File: config.mk
export PLATFORM = asap7
export DESIGN_NAME = wishbone_master_flat
export DESIGN_NICKNAME = d
export VERILOG_FILES = /design/src/rtl/wishbone_pkg.sv /design/src/rtl/wishbone_master_if.sv /design/src/rtl/wishbone_master.sv /design/src/flat_wrapper.sv
export SDC_FILE = /design/constraint.sdc
export NUM_CORES = 1
export LEC_CHECK = 0
export ABC_AREA = 1
export BUFFER_PORTS_ARGS = -buffer_cell BUFx3_ASAP7_75t_R
export CAP_MARGIN = 20
export CELL_PAD_IN_SITES_DETAIL_PLACEMENT = 1
export CELL_PAD_IN_SITES_GLOBAL_PLACEMENT = 2
export CORE_AREA = 2 2 16.6 16.8
export CORNER = BC
export CTS_BUF_LIST = BUFx16f_ASAP7_75t_R
export DETAILED_ROUTE_END_ITERATION = 16
export DIE_AREA = 0 0 18.6 18.8
export GPL_ROUTABILITY_DRIVEN = 0
export PLACE_DENSITY_LB_ADDON = 0.1
export SETUP_SLACK_MARGIN = 50.0
export SKIP_CTS_REPAIR_TIMING = 1
export SKIP_LAST_GASP = 1
export SLEW_MARGIN = 10
export SYNTH_ARGS = -nofsm -noshare
export SYNTH_HDL_FRONTEND = slang
export SYNTH_SLANG_ARGS = --single-unit
File: constraint.sdc
# times in ps, capacitances in fF
create_clock -name clk_i -period 1122 [get_ports clk_i]
set_input_delay 280.5 -clock clk_i [delete_from_list [all_inputs] [get_ports clk_i]]
set_output_delay 280.5 -clock clk_i [all_outputs]
set_load 5 [all_outputs]
File: src/rtl/wishbone_pkg.sv
// -----------------------------------------------------------------------------
// wishbone_pkg
// Shared definitions for the wishbone_master block:
//   - bus-width constants for address, data and byte-select
//   - FSM state enumeration
//   - lane helpers: 32-bit byte swap and 4-bit byte-select reversal that
//     convert between the little-endian host lanes and the big-endian
//     Wishbone lanes
// -----------------------------------------------------------------------------
package wishbone_pkg;

  localparam int WB_ADR_W = 32;
  localparam int WB_DAT_W = 32;
  localparam int WB_SEL_W = 4;

  typedef enum logic [1:0] {
    ST_IDLE  = 2'd0,
    ST_BUS   = 2'd1,
    ST_RETRY = 2'd2,
    ST_RESP  = 2'd3
  } wb_state_e;

  // Byte 0 of the host word lands in the most significant Wishbone lane.
  function automatic logic [WB_DAT_W-1:0] byte_swap32(input logic [WB_DAT_W-1:0] d);
    return {d[7:0], d[15:8], d[23:16], d[31:24]};
  endfunction

  // Byte enables follow the same lane reversal as the data.
  function automatic logic [WB_SEL_W-1:0] sel_rev4(input logic [WB_SEL_W-1:0] s);
    return {s[0], s[1], s[2], s[3]};
  endfunction

endpackage

File: src/rtl/wishbone_master_if.sv
// -----------------------------------------------------------------------------
// wishbone_master_if
// Wishbone classic bus bundle between the host-side master and a slave.
// Signal names are seen from the master side (_o driven by the master,
// _i driven by the slave).
//   cyc_o, stb_o, we_o : cycle, strobe, write enable
//   adr_o              : byte address
//   sel_o, dat_o       : byte select / write data, big-endian lanes
//   dat_i              : read data, big-endian lanes
//   ack_i, err_i, rty_i: cycle terminations
// Modports: master (used by wishbone_master), slave (used by a responder).
// -----------------------------------------------------------------------------
interface wishbone_master_if;
  import wishbone_pkg::*;

  logic                cyc_o;
  logic                stb_o;
  logic                we_o;
  logic [WB_ADR_W-1:0] adr_o;
  logic [WB_SEL_W-1:0] sel_o;
  logic [WB_DAT_W-1:0] dat_o;
  logic [WB_DAT_W-1:0] dat_i;
  logic                ack_i;
  logic                err_i;
  logic                rty_i;

  modport master (
    output cyc_o, stb_o, we_o, adr_o, sel_o, dat_o,
    input  dat_i, ack_i, err_i, rty_i
  );

  modport slave (
    input  cyc_o, stb_o, we_o, adr_o, sel_o, dat_o,
    output dat_i, ack_i, err_i, rty_i
  );

endinterface

File: src/rtl/wishbone_master.sv
// -----------------------------------------------------------------------------
// wishbone_master
// Turns single host requests (valid/ready) into Wishbone classic cycles and
// returns one response per request (valid/ready).
//
// Parameters
//   RETRY_LIMIT    : rty-terminated attempts retried before the request fails
//   TIMEOUT_CYCLES : BUS cycles without termination before abort
//
// Optional feature (compile-time macro WB_MASTER_TIMEOUT_EN)
//   defined   : a BUS-cycle counter aborts a silent cycle with err+timeout
//   undefined : BUS waits forever, rsp_timeout_o is tied low
//
// Ports
//   clk_i, rst_i        : clock, asynchronous active-high reset
//   req_valid_i/ready_o : host request handshake (ready only in IDLE)
//   req_adr_i/we_i/sel_i/dat_i : host request, little-endian lanes
//   rsp_valid_o/ready_i : response handshake
//   rsp_dat_o           : read data in host lane order (0 for writes/errors)
//   rsp_err_o           : request failed (err, retry exhaustion or timeout)
//   rsp_timeout_o       : failure caused by timeout
//   wb                  : Wishbone classic bus (master modport)
// -----------------------------------------------------------------------------
module wishbone_master
  import wishbone_pkg::*;
#(
  parameter int RETRY_LIMIT    = 3,
  parameter int TIMEOUT_CYCLES = 16
) (
  input  logic                clk_i,
  input  logic                rst_i,

  input  logic                req_valid_i,
  output logic                req_ready_o,
  input  logic [WB_ADR_W-1:0] req_adr_i,
  input  logic                req_we_i,
  input  logic [WB_SEL_W-1:0] req_sel_i,
  input  logic [WB_DAT_W-1:0] req_dat_i,

  output logic                rsp_valid_o,
  input  logic                rsp_ready_i,
  output logic [WB_DAT_W-1:0] rsp_dat_o,
  output logic                rsp_err_o,
  output logic                rsp_timeout_o,

  wishbone_master_if.master   wb
);

  localparam int RETRY_W = (RETRY_LIMIT > 0) ? $clog2(RETRY_LIMIT + 1) : 1;

  wb_state_e           state_q, state_d;
  logic [RETRY_W-1:0]  retry_q, retry_d;
  logic [WB_ADR_W-1:0] adr_q, adr_d;
  logic                we_q, we_d;
  logic [WB_SEL_W-1:0] sel_q, sel_d;
  logic [WB_DAT_W-1:0] dat_q, dat_d;
  logic [WB_DAT_W-1:0] rsp_dat_q, rsp_dat_d;
  logic                rsp_err_q, rsp_err_d;
  logic                timeout_hit;   // last permitted BUS cycle elapsed

  // Ready is suppressed while reset is asserted so nothing is accepted then.
  assign req_ready_o = (state_q == ST_IDLE) && !rst_i;

  // ---------------------------------------------------------------------------
  // Optional BUS-cycle timeout
  // ---------------------------------------------------------------------------
`ifdef WB_MASTER_TIMEOUT_EN
  localparam int TO_W = (TIMEOUT_CYCLES > 1) ? $clog2(TIMEOUT_CYCLES + 1) : 1;

  logic [TO_W-1:0] to_cnt_q, to_cnt_d;
  logic            rsp_to_q, rsp_to_d;

  assign timeout_hit = (state_q == ST_BUS) && (to_cnt_q == TO_W'(TIMEOUT_CYCLES - 1));

  // Counter sits at zero outside BUS, so every entry into BUS (first attempt
  // or after a retry) starts a fresh window.
  always_comb begin
    to_cnt_d = to_cnt_q;
    rsp_to_d = rsp_to_q;
    if (state_q != ST_BUS) begin
      to_cnt_d = '0;
    end else if (!timeout_hit) begin
      to_cnt_d = to_cnt_q + TO_W'(1);
    end
    if (state_q == ST_IDLE) begin
      rsp_to_d = 1'b0;
    end else if (timeout_hit && !wb.err_i && !wb.ack_i && !wb.rty_i) begin
      rsp_to_d = 1'b1;
    end
  end

  always_ff @(posedge clk_i or posedge rst_i) begin
    if (rst_i) begin
      to_cnt_q <= '0;
      rsp_to_q <= 1'b0;
    end else begin
      to_cnt_q <= to_cnt_d;
      rsp_to_q <= rsp_to_d;
    end
  end

  assign rsp_timeout_o = rsp_to_q;
`else
  assign timeout_hit   = 1'b0;
  assign rsp_timeout_o = 1'b0;
`endif

  // ---------------------------------------------------------------------------
  // FSM next-state and datapath
  // ---------------------------------------------------------------------------
  always_comb begin
    state_d   = state_q;
    retry_d   = retry_q;
    adr_d     = adr_q;
    we_d      = we_q;
    sel_d     = sel_q;
    dat_d     = dat_q;
    rsp_dat_d = rsp_dat_q;
    rsp_err_d = rsp_err_q;

    unique case (state_q)
      ST_IDLE: begin
        if (req_valid_i && req_ready_o) begin
          adr_d     = req_adr_i;
          we_d      = req_we_i;
          sel_d     = req_sel_i;
          dat_d     = req_dat_i;
          retry_d   = '0;
          rsp_dat_d = '0;
          rsp_err_d = 1'b0;
          state_d   = ST_BUS;
        end
      end

      ST_BUS: begin
        // err outranks ack, which outranks rty.
        if (wb.err_i) begin
          rsp_err_d = 1'b1;
          rsp_dat_d = '0;
          state_d   = ST_RESP;
        end else if (wb.ack_i) begin
          rsp_err_d = 1'b0;
          rsp_dat_d = we_q ? '0 : byte_swap32(wb.dat_i);
          state_d   = ST_RESP;
        end else if (wb.rty_i) begin
          if (retry_q == RETRY_W'(RETRY_LIMIT)) begin
            rsp_err_d = 1'b1;
            rsp_dat_d = '0;
            state_d   = ST_RESP;
          end else begin
            retry_d = retry_q + RETRY_W'(1);
            state_d = ST_RETRY;
          end
        end else if (timeout_hit) begin
          rsp_err_d = 1'b1;
          rsp_dat_d = '0;
          state_d   = ST_RESP;
        end
      end

      // One idle bus cycle, then the latched request goes out again unchanged.
      ST_RETRY: state_d = ST_BUS;

      ST_RESP: begin
        if (rsp_ready_i) begin
          state_d = ST_IDLE;
        end
      end

      default: state_d = ST_IDLE;
    endcase
  end

  always_ff @(posedge clk_i or posedge rst_i) begin
    if (rst_i) begin
      state_q   <= ST_IDLE;
      retry_q   <= '0;
      adr_q     <= '0;
      we_q      <= 1'b0;
      sel_q     <= '0;
      dat_q     <= '0;
      rsp_dat_q <= '0;
      rsp_err_q <= 1'b0;
    end else begin
      state_q   <= state_d;
      retry_q   <= retry_d;
      adr_q     <= adr_d;
      we_q      <= we_d;
      sel_q     <= sel_d;
      dat_q     <= dat_d;
      rsp_dat_q <= rsp_dat_d;
      rsp_err_q <= rsp_err_d;
    end
  end

  // ---------------------------------------------------------------------------
  // Outputs: cyc/stb decode straight from the state register so the
  // asynchronous reset drops them immediately.
  // ---------------------------------------------------------------------------
  assign wb.cyc_o    = (state_q == ST_BUS);
  assign wb.stb_o    = (state_q == ST_BUS);
  assign wb.we_o     = we_q;
  assign wb.adr_o    = adr_q;
  assign wb.sel_o    = sel_rev4(sel_q);
  assign wb.dat_o    = byte_swap32(dat_q);

  assign rsp_valid_o = (state_q == ST_RESP);
  assign rsp_dat_o   = rsp_dat_q;
  assign rsp_err_o   = rsp_err_q;

endmodule

File: src/flat_wrapper.sv
// flat-port wrapper written by rule: the top's interface ports become plain ports
module wishbone_master_flat import wishbone_pkg::*;
#(
  parameter int RETRY_LIMIT    = 3,
  parameter int TIMEOUT_CYCLES = 16
)
  (clk_i, rst_i, req_valid_i, req_ready_o, req_adr_i, req_we_i, req_sel_i, req_dat_i, rsp_valid_o, rsp_ready_i, rsp_dat_o, rsp_err_o, rsp_timeout_o, wb_cyc_o, wb_stb_o, wb_we_o, wb_adr_o, wb_sel_o, wb_dat_o, wb_dat_i, wb_ack_i, wb_err_i, wb_rty_i);
  wishbone_master_if wb_i ();
  input  logic clk_i;
  input  logic rst_i;
  input  logic req_valid_i;
  output logic req_ready_o;
  input  logic [WB_ADR_W-1:0] req_adr_i;
  input  logic req_we_i;
  input  logic [WB_SEL_W-1:0] req_sel_i;
  input  logic [WB_DAT_W-1:0] req_dat_i;
  output logic rsp_valid_o;
  input  logic rsp_ready_i;
  output logic [WB_DAT_W-1:0] rsp_dat_o;
  output logic rsp_err_o;
  output logic rsp_timeout_o;
  output wire logic [$bits(wb_i.cyc_o)-1:0] wb_cyc_o;
  output wire logic [$bits(wb_i.stb_o)-1:0] wb_stb_o;
  output wire logic [$bits(wb_i.we_o)-1:0] wb_we_o;
  output wire logic [$bits(wb_i.adr_o)-1:0] wb_adr_o;
  output wire logic [$bits(wb_i.sel_o)-1:0] wb_sel_o;
  output wire logic [$bits(wb_i.dat_o)-1:0] wb_dat_o;
  input wire logic [$bits(wb_i.dat_i)-1:0] wb_dat_i;
  input wire logic [$bits(wb_i.ack_i)-1:0] wb_ack_i;
  input wire logic [$bits(wb_i.err_i)-1:0] wb_err_i;
  input wire logic [$bits(wb_i.rty_i)-1:0] wb_rty_i;
  assign wb_cyc_o = wb_i.cyc_o;
  assign wb_stb_o = wb_i.stb_o;
  assign wb_we_o = wb_i.we_o;
  assign wb_adr_o = wb_i.adr_o;
  assign wb_sel_o = wb_i.sel_o;
  assign wb_dat_o = wb_i.dat_o;
  assign wb_i.dat_i = wb_dat_i;
  assign wb_i.ack_i = wb_ack_i;
  assign wb_i.err_i = wb_err_i;
  assign wb_i.rty_i = wb_rty_i;
  wishbone_master #(.RETRY_LIMIT(RETRY_LIMIT), .TIMEOUT_CYCLES(TIMEOUT_CYCLES)) u_core (.clk_i(clk_i), .rst_i(rst_i), .req_valid_i(req_valid_i), .req_ready_o(req_ready_o), .req_adr_i(req_adr_i), .req_we_i(req_we_i), .req_sel_i(req_sel_i), .req_dat_i(req_dat_i), .rsp_valid_o(rsp_valid_o), .rsp_ready_i(rsp_ready_i), .rsp_dat_o(rsp_dat_o), .rsp_err_o(rsp_err_o), .rsp_timeout_o(rsp_timeout_o), .wb(wb_i));
endmodule
File: asap7_excerpts/config.mk
# Excerpt of asap7/config.mk
# A value set with ?= is a default, which the design's own settings replace.
export DONT_USE_CELLS          = *x1p*_ASAP7* *xp*_ASAP7*
export DONT_USE_CELLS          += SDF* ICG*
export MIN_ROUTING_LAYER       ?= M2
export MIN_CLK_ROUTING_LAYER   ?= M4
export MAX_ROUTING_LAYER       ?= M7
File: asap7_excerpts/tech.lef
# Excerpt of asap7/lef/asap7_tech_1x_201209.lef
LAYER M2
  TYPE ROUTING ;
  DIRECTION HORIZONTAL ;
  WIDTH 0.018 ;
  PITCH 0.045 0.036 ;
END M2
LAYER M3
  TYPE ROUTING ;
  DIRECTION VERTICAL ;
  PITCH 0.036 ;
  WIDTH 0.018 ;
END M3
LAYER M4
  TYPE ROUTING ;
  DIRECTION HORIZONTAL ;
  PITCH 0.048 ;
  WIDTH 0.024 ;
END M4
LAYER M5
  TYPE ROUTING ;
  DIRECTION VERTICAL ;
  PITCH 0.048 ;
  WIDTH 0.024 ;
END M5
LAYER M6
  TYPE ROUTING ;
  DIRECTION HORIZONTAL ;
  PITCH 0.064 ;
  WIDTH 0.032 ;
END M6
LAYER M7
  TYPE ROUTING ;
  DIRECTION VERTICAL ;
  PITCH 0.064 ;
  WIDTH 0.032 ;
  TYPE ROUTING ;
  DIRECTION VERTICAL ;
END M7
# Excerpt of asap7/lef/asap7sc7p5t_28_R_1x_220121a.lef
SITE asap7sc7p5t
  CLASS CORE ;
  SIZE 0.054 BY 0.270 ;
END asap7sc7p5t
File: asap7_excerpts/setRC.tcl
# Excerpt of asap7/setRC.tcl
# kohm/um and fF/um, for estimates until the routed wires are extracted.
set_layer_rc -layer M2 -resistance 4.62311E-02 -capacitance 1.84542E-01
set_layer_rc -layer M3 -resistance 3.63251E-02 -capacitance 1.53955E-01
set_layer_rc -layer M4 -resistance 2.03083E-02 -capacitance 1.89434E-01
set_layer_rc -layer M5 -resistance 1.93005E-02 -capacitance 1.71593E-01
set_layer_rc -layer M6 -resistance 1.18619E-02 -capacitance 1.76146E-01
set_layer_rc -layer M7 -resistance 1.25311E-02 -capacitance 1.47030E-01
set_wire_rc -signal -resistance 3.23151E-02 -capacitance 1.73323E-01
set_wire_rc -clock -resistance 5.13971E-02 -capacitance 1.44549E-01
File: asap7_excerpts/cells.lib
/* An excerpt, not the whole library; the values are those that the flow read. Cells: for some kinds
   of gate, the type with the most instances after synthesis of run 1. It also covers part of the
   worst setup path after synthesis of run 1. Some of that path's arcs have their delay table, with
   only the index points near the path's slews and loads. All files have the units and conditions of
   the first. Other cells, attributes and tables are omitted. */
/* asap7/lib/NLDM/asap7sc7p5t_AO_RVT_FF_nldm_211120.lib.gz */
library (asap7sc7p5t_AO_RVT_FF_nldm_211120) {
  delay_model : table_lookup;
  capacitive_load_unit (1,ff);
  leakage_power_unit : "1pW";
  time_unit : "1ps";
  voltage_unit : "1V";
  input_threshold_pct_fall : 50;
  input_threshold_pct_rise : 50;
  nom_temperature : 0;
  nom_voltage : 0.77;
  output_threshold_pct_fall : 50;
  output_threshold_pct_rise : 50;
  slew_lower_threshold_pct_fall : 10;
  slew_lower_threshold_pct_rise : 10;
  slew_upper_threshold_pct_fall : 90;
  slew_upper_threshold_pct_rise : 90;
  operating_conditions (PVT_0P77V_0C) {
    process : 1;
    temperature : 0;
    voltage : 0.77;
  }
  lu_table_template (delay_template_7x7_x1) {
    variable_1 : input_net_transition;
    variable_2 : total_output_net_capacitance;
  }
  cell (AO21x1_ASAP7_75t_R) {
    area : 0.08748;
    leakage_power () {
      value : 82.0151;
    }
    pin (Y) {
      direction : output;
      function : "(A1 * A2) + (B)";
    }
    pin (A1) {
      direction : input;
      capacitance : 0.620008;
      rise_capacitance : 0.620008;
      fall_capacitance : 0.611597;
    }
    pin (A2) {
      direction : input;
      capacitance : 0.634173;
      rise_capacitance : 0.634173;
      fall_capacitance : 0.634001;
    }
    pin (B) {
      direction : input;
      capacitance : 0.634463;
      rise_capacitance : 0.626818;
      fall_capacitance : 0.634463;
    }
  }
  cell (AOI21x1_ASAP7_75t_R) {
    area : 0.11664;
    pin (Y) {
      direction : output;
      function : "(!A1 * !B) + (!A2 * !B)";
      timing () {
        related_pin : "A1";
        timing_sense : negative_unate;
        timing_type : combinational;
        cell_fall (delay_template_7x7_x1) {
          index_1 ("160, 320");
          index_2 ("0.36, 0.72, 1.44");
          values ( \
            "16.2209, 18.8144, 23.2146", \
            "19.7663, 23.1971, 29.0165" \
          );
        }
      }
    }
    pin (A1) {
      direction : input;
      capacitance : 1.23979;
      rise_capacitance : 1.22328;
      fall_capacitance : 1.23979;
    }
    pin (A2) {
      direction : input;
      capacitance : 1.08977;
      rise_capacitance : 1.08884;
      fall_capacitance : 1.08977;
    }
    pin (B) {
      direction : input;
      capacitance : 1.24162;
      rise_capacitance : 1.24162;
      fall_capacitance : 1.23913;
    }
  }
}
/* asap7/lib/NLDM/asap7sc7p5t_INVBUF_RVT_FF_nldm_220122.lib.gz */
library (asap7sc7p5t_INVBUF_RVT_FF_nldm_211120) {
  lu_table_template (delay_template_7x7_x1) {
    variable_1 : input_net_transition;
    variable_2 : total_output_net_capacitance;
  }
  cell (INVx1_ASAP7_75t_R) {
    area : 0.04374;
    leakage_power () {
      value : 32.6162;
    }
    pin (Y) {
      direction : output;
      function : "!A";
      timing () {
        related_pin : "A";
        timing_sense : negative_unate;
        timing_type : combinational;
        cell_rise (delay_template_7x7_x1) {
          index_1 ("5, 10, 20");
          index_2 ("11.52, 23.04, 46.08");
          values ( \
            "33.611, 63.8098, 124.057", \
            "35.2695, 65.3812, 125.717", \
            "38.7117, 68.7532, 129.057" \
          );
        }
      }
    }
    pin (A) {
      direction : input;
      capacitance : 0.683716;
      rise_capacitance : 0.683678;
      fall_capacitance : 0.683716;
    }
  }
}
/* asap7/lib/NLDM/asap7sc7p5t_SIMPLE_RVT_FF_nldm_211120.lib.gz */
library (asap7sc7p5t_SIMPLE_RVT_FF_nldm_250407) {
  lu_table_template (delay_template_7x7) {
    variable_1 : input_net_transition;
    variable_2 : total_output_net_capacitance;
  }
  cell (AND3x1_ASAP7_75t_R) {
    area : 0.08748;
    cell_leakage_power : 64.4823;
    leakage_power () {
      value : 64.4823;
    }
    pin (Y) {
      direction : output;
      function : "(A * B * C)";
    }
    pin (A) {
      direction : input;
      capacitance : 0.653322;
      rise_capacitance : 0.652422;
      fall_capacitance : 0.653322;
    }
    pin (B) {
      direction : input;
      capacitance : 0.612447;
      rise_capacitance : 0.612447;
      fall_capacitance : 0.601276;
    }
    pin (C) {
      direction : input;
      capacitance : 0.645417;
      rise_capacitance : 0.645417;
      fall_capacitance : 0.633478;
    }
  }
  cell (NAND2x1_ASAP7_75t_R) {
    area : 0.08748;
    cell_leakage_power : 73.0228;
    leakage_power () {
      value : 73.0228;
    }
    pin (Y) {
      direction : output;
      function : "(!A) + (!B)";
      timing () {
        related_pin : "B";
        timing_sense : negative_unate;
        timing_type : combinational;
        cell_rise (delay_template_7x7) {
          index_1 ("10, 20, 40");
          index_2 ("0.72, 1.44");
          values ( \
            "7.80387, 9.91639", \
            "10.0462, 12.84", \
            "13.3297, 16.99" \
          );
        }
      }
    }
    pin (A) {
      direction : input;
      capacitance : 1.07898;
      rise_capacitance : 1.07898;
      fall_capacitance : 1.04531;
    }
    pin (B) {
      direction : input;
      capacitance : 1.08055;
      rise_capacitance : 1.07894;
      fall_capacitance : 1.08055;
    }
  }
  cell (NAND3x1_ASAP7_75t_R) {
    area : 0.16038;
    pin (Y) {
      direction : output;
      function : "(!A) + (!B) + (!C)";
      timing () {
        related_pin : "B";
        timing_sense : negative_unate;
        timing_type : combinational;
        cell_fall (delay_template_7x7) {
          index_1 ("10, 20, 40");
          index_2 ("0.72, 1.44");
          values ( \
            "7.39257, 9.00735", \
            "8.5827, 10.4548", \
            "9.99631, 12.3912" \
          );
        }
      }
    }
    pin (A) {
      direction : input;
      capacitance : 1.42068;
      rise_capacitance : 1.41627;
      fall_capacitance : 1.42068;
    }
    pin (B) {
      direction : input;
      capacitance : 1.38196;
      rise_capacitance : 1.38196;
      fall_capacitance : 1.33708;
    }
    pin (C) {
      direction : input;
      capacitance : 1.33341;
      rise_capacitance : 1.33341;
      fall_capacitance : 1.28371;
    }
  }
  cell (NOR2x1_ASAP7_75t_R) {
    area : 0.08748;
    pin (Y) {
      direction : output;
      function : "(!A * !B)";
      timing () {
        related_pin : "B";
        timing_sense : negative_unate;
        timing_type : combinational;
        cell_rise (delay_template_7x7) {
          index_1 ("40, 80");
          index_2 ("2.88, 5.76");
          values ( \
            "20.9371, 30.0901", \
            "27.0275, 39.0425" \
          );
        }
      }
    }
    pin (A) {
      direction : input;
      capacitance : 1.08944;
      rise_capacitance : 1.05275;
      fall_capacitance : 1.08944;
    }
    pin (B) {
      direction : input;
      capacitance : 1.10419;
      rise_capacitance : 1.10419;
      fall_capacitance : 1.10223;
    }
  }
}
/* asap7/lib/NLDM/asap7sc7p5t_SEQ_RVT_FF_nldm_220123.lib */
library (asap7sc7p5t_SEQ_RVT_FF_nldm_220123) {
  cell (DFFASRHQNx1_ASAP7_75t_R) {
    area : 0.37908;
    leakage_power () {
      value : 190.671;
    }
    pin (QN) {
      direction : output;
      function : "IQN";
    }
    pin (CLK) {
      direction : input;
      capacitance : 0.503152;
      rise_capacitance : 0.503152;
      fall_capacitance : 0.502958;
    }
    pin (D) {
      direction : input;
      capacitance : 0.623429;
      rise_capacitance : 0.623429;
      fall_capacitance : 0.620511;
    }
    pin (RESETN) {
      direction : input;
      capacitance : 0.802909;
      rise_capacitance : 0.802909;
      fall_capacitance : 0.800303;
    }
    pin (SETN) {
      direction : input;
      capacitance : 1.16446;
      rise_capacitance : 1.16211;
      fall_capacitance : 1.16446;
    }
    ff (IQN,IQNN) {
      clear : "!SETN";
      clocked_on : "CLK";
      next_state : "!D";
      preset : "!RESETN";
    }
  }
}
Use of the excerpt's cells after synthesis of run 1
{"cell_type": "INVx1", "count": 111, "total_area_um2": 4.855}
{"cell_type": "DFFASRHQNx1", "count": 106, "total_area_um2": 40.182}
{"cell_type": "AND3x1", "count": 70, "total_area_um2": 6.124}
{"cell_type": "AO21x1", "count": 63, "total_area_um2": 5.511}
{"cell_type": "NAND2x1", "count": 40, "total_area_um2": 3.499}
{"cell_type": "NOR2x1", "count": 8, "total_area_um2": 0.700}
{"cell_type": "NAND3x1", "count": 3, "total_area_um2": 0.481}
{"cell_type": "AOI21x1", "count": 2, "total_area_um2": 0.233}
{"cell_type": "types not in the excerpt (14)", "count": 94, "total_area_um2": 9.798}
{"cell_type": "all cells", "count": 497, "total_area_um2": 71.384}

Worst setup path after synthesis of run 1, arc by arc
No wires, ideal clock.
{"block": "synth_launch", "path_kind": "input to register", "input_arrival_ps": 280.5}
{"cell_type": "INVx1", "arc": "A to Y", "edges": "fall to rise", "in_slew_ps": 0.0, "fanout": 107, "output_load_fF": 86.33, "arc_delay_ps": 227.5, "out_arrival_ps": 508.0}
{"cell_type": "AOI21x1", "arc": "A1 to Y", "edges": "rise to fall", "in_slew_ps": 511.4, "fanout": 1, "output_load_fF": 1.10, "arc_delay_ps": 32.4, "out_arrival_ps": 540.4}
{"cell_type": "NOR2x1", "arc": "B to Y", "edges": "fall to rise", "in_slew_ps": 64.9, "fanout": 3, "output_load_fF": 4.15, "arc_delay_ps": 29.5, "out_arrival_ps": 570.0}
{"cell_type": "NAND3x1", "arc": "B to Y", "edges": "rise to fall", "in_slew_ps": 39.6, "fanout": 1, "output_load_fF": 1.08, "arc_delay_ps": 11.2, "out_arrival_ps": 581.1}
{"cell_type": "NAND2x1", "arc": "B to Y", "edges": "fall to rise", "in_slew_ps": 14.1, "fanout": 1, "output_load_fF": 0.62, "arc_delay_ps": 8.4, "out_arrival_ps": 589.5}
{"block": "synth_path_end", "arrival_ps": 589.5, "t_required_ps": 1106.9, "slack_ps": 517.4}

==> results.txt, run 1 <==
----------------------------------------------------
[Synth]
  Number of storage elements in the synthesis netlist ... 106
  Post-synth cell types ... 22
  Top area cells in the synthesized netlist ... DFFASRHQNx1_ASAP7_75t_R, AND3x1_ASAP7_75t_R, AO21x1_ASAP7_75t_R
  Mapped cell area ... 71.4 um^2
  Sequential share of the synthesized area ... 0.563
  Fraction of registers with async set or reset after synthesis ... 1.00
  Synthesized area per cell ... 0.144 um^2
  Portion of synthesized cell area occupied by the leading cell type ... 0.563
  Post-synth top flop ... DFFASRHQNx1_ASAP7_75t_R
  Cell taking the most area after synthesis ... DFFASRHQNx1_ASAP7_75t_R
  Synth warn ... 1
  Post-Synthesis Cells ... 497

[Cells and area]
  Seq. cell area ... 40.2 um^2
  Multi-input logic area ... 23.4 um^2
  Final cell utilization of the core ... 0.467
  Fraction of layout cells with a size suffix above 1 ... 0.315
  Net count, final ... 904
  Fill cells ... 1461
  ANT cells ... 0
  Post-route insts no fill ... 909
  Synth-to-Final Area Change ... 38.6%

[GRT]
  Maximum number of pins on one net before global-route repair ... 73
  Global route total overflow ... 0
  Wire length of the first global-routing pass ... 3.04 mm
  Vias in the first global route ... 5461
  Global-route total usage across every layer ... 0.0692

[Timing]
  Setup WS post-layout ... 442 ps
  Transition at the pin with the smallest max-transition slack ... 268 ps
  Clock Skew ... 4.14 ps
  Max transition margin ... 0.162
  Count of final setup violators ... 0
  Period Utilization, post-route ... 0.606
  Number of max-slew violations in the final report ... 0
  Setup repair after global routing missed its margin ... false
  Maximum clock frequency ... 1470 MHz
  Summed negative setup slack over all endpoints ... 0 ps
  Post-layout minimum cycle time ... 680 ps
  Number of endpoints with negative hold slack in the final report ... 0

[Placed design]
  I/O Buffers ... 213
  Cell count after placement ... 893
  Worst-case setup slack after placement ... 425 ps
  Half-perimeter wire length after placement ... 1.54 mm

[Clocking]
  Number of buffers created by CTS ... 9
  Clock tree buffer depth ... 2
  TritonCTS clock tree ... built
  Worst-Skew Late Latency ... 39 ps
  Clock tree root buffer cell ... BUFx16f_ASAP7_75t_R
  Clock sink total ... 106
  Clock transition at the registers of the reported paths ... 12 ps
  H-tree level count ... 3

[Setup path]
  Slowest cell delay on critical path ... 54 ps
  Top delay family on crit path ... simple AND/OR/NAND/NOR gates
  Combined buffer and inverter count along the critical path ... 2
  Launching element of the worst setup path ... rst_i
  Internal reg-to-reg setup slack ... 681 ps
  Count of cell instances traversed by the critical path ... 3
  Type of the worst setup path ... input port to output pin
  Most repeated library cell on the critical path ... BUFx3_ASAP7_75t_R
  Data arrival time of the critical path ... 400 ps
  Critical Path Sink Type ... output pin
  Required time of the critical path ... 842 ps
  Crit-path max FO ... 71
  Crit-path cells ... BUFx3, NOR2x2, BUFx3
  Reg-to-Reg Start ... u_core.state_q[1]
  Worst Setup Start Kind ... input port
  Capture instance of the worst register-to-register path ... u_core.wb.adr_o[16]
  Capturing element of the worst setup path ... req_ready_o
  Worst-case reg-to-reg path depth ... 4
  CP max-delay cell ... NOR2x2_ASAP7_75t_R

[Drt]
  Routed length per instance ... 2.21 um
  Initial detailed-routing violation count ... 111
  Total vias in the final route ... 5386
  Number of detailed-route iterations in the first pass ... 4
  Total DRC errors in the routed layout ... 0
  Post-Route WL ... 2.01 mm
  Post-route ant nets ... 0
  Ratio of routed vias to standard cells ... 5.93

[Die]
  Top-Level Pins ... 215
  Vertical die dimension ... 18.8 um
  Effective utilization at floorplan ... 0.337
  Core Rows ... 54
  Placeable core region ... 212 um^2
  Horizontal extent of the die ... 18.6 um
  Total die area ... 350 um^2

[Power and ir drop]
  Reported leakage power ... 47.2 nW
  Worst voltage drop across the vdd grid ... 0.00198 V
  Power Density ... 7640 mW/mm^2

[Run status]
  Run status ... completed

[Job]
  Number of max-capacitance violations reported ... 0

[Worst hold path]
  Worst min-delay path class ... flip-flop to flip-flop

----------------------------------------------------
==> how the worst min path moves through the flow <==
stage / startpoint / end / cells past startpoint
after floorplan: u_core.rsp_dat_o[0] / u_core.rsp_dat_o[0] / 1
after detailed placement: u_core.rsp_dat_o[30] / u_core.rsp_dat_o[30] / 1
after global routing: u_core.rsp_dat_o[30] / u_core.rsp_dat_o[30] / 1
after global placement: u_core.rsp_dat_o[26] / u_core.rsp_dat_o[26] / 1
final: u_core.rsp_dat_o[27] / u_core.rsp_dat_o[27] / 1
after CTS: u_core.rsp_dat_o[30] / u_core.rsp_dat_o[30] / 1
==> Yosys cell counts, types with 3 or more instances <==
cell                     count
BUFx6f_ASAP7_75t_R           5
NOR2x1_ASAP7_75t_R           8
BUFx2_ASAP7_75t_R           25
NAND2x2_ASAP7_75t_R          4
NAND3x1_ASAP7_75t_R          3
AND3x1_ASAP7_75t_R          70
AO21x1_ASAP7_75t_R          63
AO21x2_ASAP7_75t_R          10
NAND2x1_ASAP7_75t_R         40
OAI21x1_ASAP7_75t_R         38
INVx1_ASAP7_75t_R          111
DFFASRHQNx1_ASAP7_75t_R    106
==> where the power goes <==
group	switching [mW]	internal, mW	total [mW]	leakage, nW
registers	0.0280	0.213	0.241	11.7
clock network	0.0606	0.0771	0.138	3.43
logic	0.230	0.148	0.377	32.1
==> routing by layer <==
metal | track usage | vias to the layer above | share of wire | routed length, um
M7 | 0 | - | 0 | 0
M6 | 0 | 0 | 0 | 0
M4 | 0.0463 | 131 | 0.14 | 281
M5 | 0.0365 | 0 | 0.091 | 182
M3 | 0.124 | 337 | 0.42 | 846
M2 | 0.138 | 2891 | 0.35 | 701
M1 | - | 2027 | - | -
==> worst register-to-register path, stage by stage, from the launching register on <==
cell	delay, ps
DFFASRHQNx1_ASAP7_75t_R	67
NAND2x2_ASAP7_75t_R	30
NOR2x2_ASAP7_75t_R	51
NAND2x2_ASAP7_75t_R	213
AO21x2_ASAP7_75t_R	64
==> metrics by stage <==
stage          area (um^2)  power, mW  hold WS [ps]
2_1_floorplan         76.0      0.505          36.9
3_3_place_gp          95.2      0.621          37.7
3_5_place_dp          95.2      0.625          38.1
4_1_cts               98.9      0.764          38.3
5_1_grt               98.9      0.782          39.1
6_report              98.9      0.756          38.0
==> cells by family after synthesis <==
family | Yosys count | share of synthesized area
buffers and inverters | 145 | 0.108
and+or+nand+nor | 130 | 0.168
AOI/OAI and AO/OA | 114 | 0.159
DFF | 106 | 0.563
other | 2 | 0.00123
==> state kept, by name, summed over array words and instances, names as in the netlist <==
register          count
u_core.dat_q         32
u_core.rsp_err_o      1
u_core.rsp_dat_o     32
u_core.retry_q        2
u_core.wb.adr_o      32
u_core.state_q        2
u_core.sel_q          4
u_core.wb.we_o        1
==> area by class of cell <==
cell class              instances  area share
tie cells                     107      0.0473
clock inverters                 7     0.00869
well taps                     108      0.0318
inverters                     113      0.0504
clock buffers                   9      0.0292
flip-flops and latches        106       0.406
repair buffers                215       0.190
multi-input cells             244       0.236
==> layout by cell type (no fill, tap or decap), drive strengths merged <==
master / netlist / layout
NOR2: 10 / 10
CKINVDC: 0 / 1
AND3: 70 / 70
NAND2: 44 / 44
AND2: 2 / 2
AOI21: 2 / 2
BUF: 32 / 224
NAND3: 3 / 3
TIEHI: 1 / 106
DFFASRHQN: 106 / 106
AO21: 73 / 73
OAI21: 38 / 38
TIELO: 1 / 1
INV: 113 / 119
NOR3: 1 / 1
AOI211: 1 / 1
No activity file was read; power rests on OpenSTA's default activity.
==> inputs of run 2 (changes only) <==
--- a/config.mk
+++ b/config.mk
@@ -10,11 +10,11 @@
 export CAP_MARGIN = 20
 export CELL_PAD_IN_SITES_DETAIL_PLACEMENT = 1
 export CELL_PAD_IN_SITES_GLOBAL_PLACEMENT = 2
-export CORE_AREA = 2 2 16.6 16.8
+export CORE_AREA = 2 2 18.1 18.3
 export CORNER = BC
 export CTS_BUF_LIST = BUFx16f_ASAP7_75t_R
 export DETAILED_ROUTE_END_ITERATION = 16
-export DIE_AREA = 0 0 18.6 18.8
+export DIE_AREA = 0 0 20.1 20.3
 export GPL_ROUTABILITY_DRIVEN = 0
 export PLACE_DENSITY_LB_ADDON = 0.1
 export SETUP_SLACK_MARGIN = 50.0
==> constraint.sdc (replaced) <==
# times in ps, capacitances in fF
create_clock -name clk_i -period 620 [get_ports clk_i]
set_input_delay 155 -clock clk_i [delete_from_list [all_inputs] [get_ports clk_i]]
set_output_delay 155 -clock clk_i [all_outputs]
set_load 5 [all_outputs]
==> run 2 against run 1 <==
  * Power up 81%
  * Clock-buffer cell count unchanged
  * Via count up 0.93%
  * Critical path type is now input port to flip-flop
  * Critical endpoint is now u_core.wb.adr_o[28]
  * Largest power group unchanged
==> results.txt, run 2 (synthesis results as in run 1) <==
----------------------------------------------------
[Setup path]
  Top delay family on crit path ... simple AND/OR/NAND/NOR gates
  Slowest cell delay on critical path ... 133 ps (+79 ps)
  CP max-delay cell ... NAND2x2_ASAP7_75t_R
  Type of the worst setup path ... input port to flip-flop
  Crit-path max FO ... 70 (-1.4%)
  Combined buffer and inverter count along the critical path ... 2 (unchanged)
  Worst-case reg-to-reg path depth ... 5 (+1)
  Data arrival time of the critical path ... 464 ps (+64 ps)
  Reg-to-Reg Start ... u_core.state_q[1]
  Most repeated library cell on the critical path ... BUFx3_ASAP7_75t_R
  Capture instance of the worst register-to-register path ... u_core.wb.adr_o[28]
  Count of cell instances traversed by the critical path ... 5 (+2)
  Capturing element of the worst setup path ... u_core.wb.adr_o[28]
  Launching element of the worst setup path ... rst_i
  Critical Path Sink Type ... flip-flop
  Required time of the critical path ... 643 ps (-199 ps)
  Internal reg-to-reg setup slack ... 214 ps (-468 ps)
  Worst Setup Start Kind ... input port
  Crit-path cells ... BUFx3, NOR2x2, BUFx3, NAND2x2, AO21x1

[Power and ir drop]
  Reported leakage power ... 47.3 nW (+0.14%)
  Int Power ... 0.791 mW (+81%)
  Combinational power share ... 0.499 (about the same)
  P_sw ... 0.579 mW (+82%)
  Switch share ... 0.423 (+0.00164)
  Part of the total power dissipated in sequential elements ... 0.318 (about the same)
  Clock network fraction of design power ... 0.183 (about the same)
  Power Density ... 13800 mW/mm^2 (+81%)
  Worst voltage drop across the vdd grid ... 0.00301 V (+52%)

[Run status]
  Run status ... completed

[Drt]
  Initial detailed-routing violation count ... 91 (-18%)
  Total DRC errors in the routed layout ... 0 (unchanged)
  Number of detailed-route iterations in the first pass ... 4 (unchanged)
  Routed length per instance ... 2.34 um (+5.9%)
  Total vias in the final route ... 5436 (+0.93%)
  Ratio of routed vias to standard cells ... 5.91 (-0.28%)
  Post-route ant nets ... 0 (unchanged)
  Post-Route WL ... 2.16 mm (+7.2%)

[Die]
  Total die area ... 408 um^2 (+17%)
  Effective utilization at floorplan ... 0.279 (-0.0576)
  Top-Level Pins ... 215 (unchanged)
  Placeable core region ... 255 um^2 (+21%)
  Core Rows ... 59 (+9.3%)
  Vertical die dimension ... 20.3 um (+8.0%)
  Horizontal extent of the die ... 20.1 um (+8.1%)

[Clocking]
  H-tree level count ... 3 (unchanged)
  Clock tree root buffer cell ... BUFx16f_ASAP7_75t_R
  Clock tree buffer depth ... 2 (unchanged)
  Clock transition at the registers of the reported paths ... 10 ps (-2 ps)
  Worst-Skew Late Latency ... 40 ps (about the same)
  Number of buffers created by CTS ... 9 (unchanged)
  Clock sink total ... 106 (unchanged)
  TritonCTS clock tree ... built

[Timing]
  Number of max-slew violations in the final report ... 0 (unchanged)
  Maximum clock frequency ... 2270 MHz
  Period Utilization, post-route ... 0.711
  Post-layout minimum cycle time ... 441 ps
  Clock Skew ... 4.37 ps (+0.228 ps)
  Count of final setup violators ... 0 (unchanged)
  Summed negative setup slack over all endpoints ... 0 ps (unchanged)
  Setup repair after global routing missed its margin ... false
  Transition at the pin with the smallest max-transition slack ... 245 ps (-23.7 ps)
  Max transition margin ... 0.236 (+0.0741)
  Number of endpoints with negative hold slack in the final report ... 0 (unchanged)

[Placed design]
  I/O Buffers ... 213 (unchanged)
  Total placed instance area ... 95.6 um^2 (+0.40%)
  Half-perimeter wire length after placement ... 1.65 mm (+7.2%)

[Cells and area]
  Most common cell after layout, fill and taps aside ... BUFx3_ASAP7_75t_R
  Final std cell area, no fill ... 99.1 um^2 (+0.15%)
  ANT cells ... 0 (unchanged)
  Fraction of layout cells with a size suffix above 1 ... 0.315 (+0.000855)
  Seq. cell area ... 40.2 um^2 (unchanged)
  Synth-to-Final Area Change ... 38.8%
  Net count, final ... 905 (+0.11%)
  Final cell utilization of the core ... 0.388 (-0.0793)
  Highest-count cells in the layout ignoring fill and taps ... BUFx3_ASAP7_75t_R, INVx1_ASAP7_75t_R, DFFASRHQNx1_ASAP7_75t_R, TIEHIx1_ASAP7_75t_R, AND3x1_ASAP7_75t_R
  Multi-input logic area ... 23.4 um^2 (unchanged)
  Fill cells ... 1581 (+8.2%)

[GRT]
  Maximum number of pins on one net before global-route repair ... 73 (unchanged)
  Vias in the first global route ... 5423 (-0.70%)
  Wire length of the first global-routing pass ... 3.24 mm (+6.4%)
  Global route total overflow ... 0 (unchanged)
  Global-route total usage across every layer ... 0.0634 (-0.00580)

[Worst hold path]
  Worst min-delay path class ... flip-flop to flip-flop

[Job]
  Number of max-capacitance violations reported ... 0 (unchanged)

----------------------------------------------------
## run 2: cell count changes in the layout (fill, tap and decap cells not counted)
cell	delta
INVx3_ASAP7_75t_R	-1
INVx5_ASAP7_75t_R	+3
BUFx3_ASAP7_75t_R	+1
INVx4_ASAP7_75t_R	-2
CKINVDCx6p67_ASAP7_75t_R	-1
INVx2_ASAP7_75t_R	+1
## run 2: worst min path at each step
stage | slack (ps) | end | from | depth (start not counted)
2_1_floorplan | 37 | u_core.rsp_dat_o[0] | u_core.rsp_dat_o[0] | 1
4_1_cts | 38 | u_core.rsp_dat_o[25] | u_core.rsp_dat_o[25] | 1
5_1_grt | 39 | u_core.rsp_dat_o[25] | u_core.rsp_dat_o[25] | 1
3_3_place_gp | 38 | u_core.rsp_dat_o[6] | u_core.rsp_dat_o[6] | 1
3_5_place_dp | 38 | u_core.rsp_dat_o[25] | u_core.rsp_dat_o[25] | 1
6_report | 38 | u_core.rsp_dat_o[18] | u_core.rsp_dat_o[18] | 1
## run 2: through the flow
stage | hold WS, ps | setup slack (ps) | total power, mW | cells
global route | 38.8 | 181 | 1.42 | 920
global placement | 37.8 | 203 | 1.13 | 904
finish | 38.1 | 179 | 1.37 | 920
CTS | 38.3 | 240 | 1.39 | 920
floorplan | 36.9 | 141 | 0.915 | 602
detailed placement | 38.1 | 200 | 1.14 | 904
## run 2: area by class of cell
cell class,instances,area share
timing repair buffer,216,0.191
clock buffer,9,0.0291
sequential,106,0.406
multi-input combinational,244,0.236
clock inverter,7,0.00633
tap,118,0.0347
tie,107,0.0472
inverter,113,0.0503
## run 2: power groups by stage
stage / logic, mW / registers (mW) / clock network, mW
final: 0.684 / 0.436 / 0.250
after CTS: 0.696 / 0.437 / 0.254
after global placement: 0.689 / 0.441 / 0
after detailed placement: 0.694 / 0.442 / 0
after global routing: 0.718 / 0.442 / 0.262
after floorplan: 0.483 / 0.431 / 0
## run 2: worst register-to-register path: stages (launching register included)
cell and delay [ps]:
DFFASRHQNx1_ASAP7_75t_R 66, NAND2x2_ASAP7_75t_R 29, NOR2x2_ASAP7_75t_R 11, BUFx3_ASAP7_75t_R 29, NAND2x2_ASAP7_75t_R 193, AO21x1_ASAP7_75t_R 63
## run 2: metal layers
metal  share of wire  global-route usage  routed length [um]
M2              0.36               0.126                 780
M3              0.41               0.111                 888
M4              0.14              0.0450                 304
M5             0.084              0.0340                 181
M6                 0                   0                   0
M7                 0                   0                   0
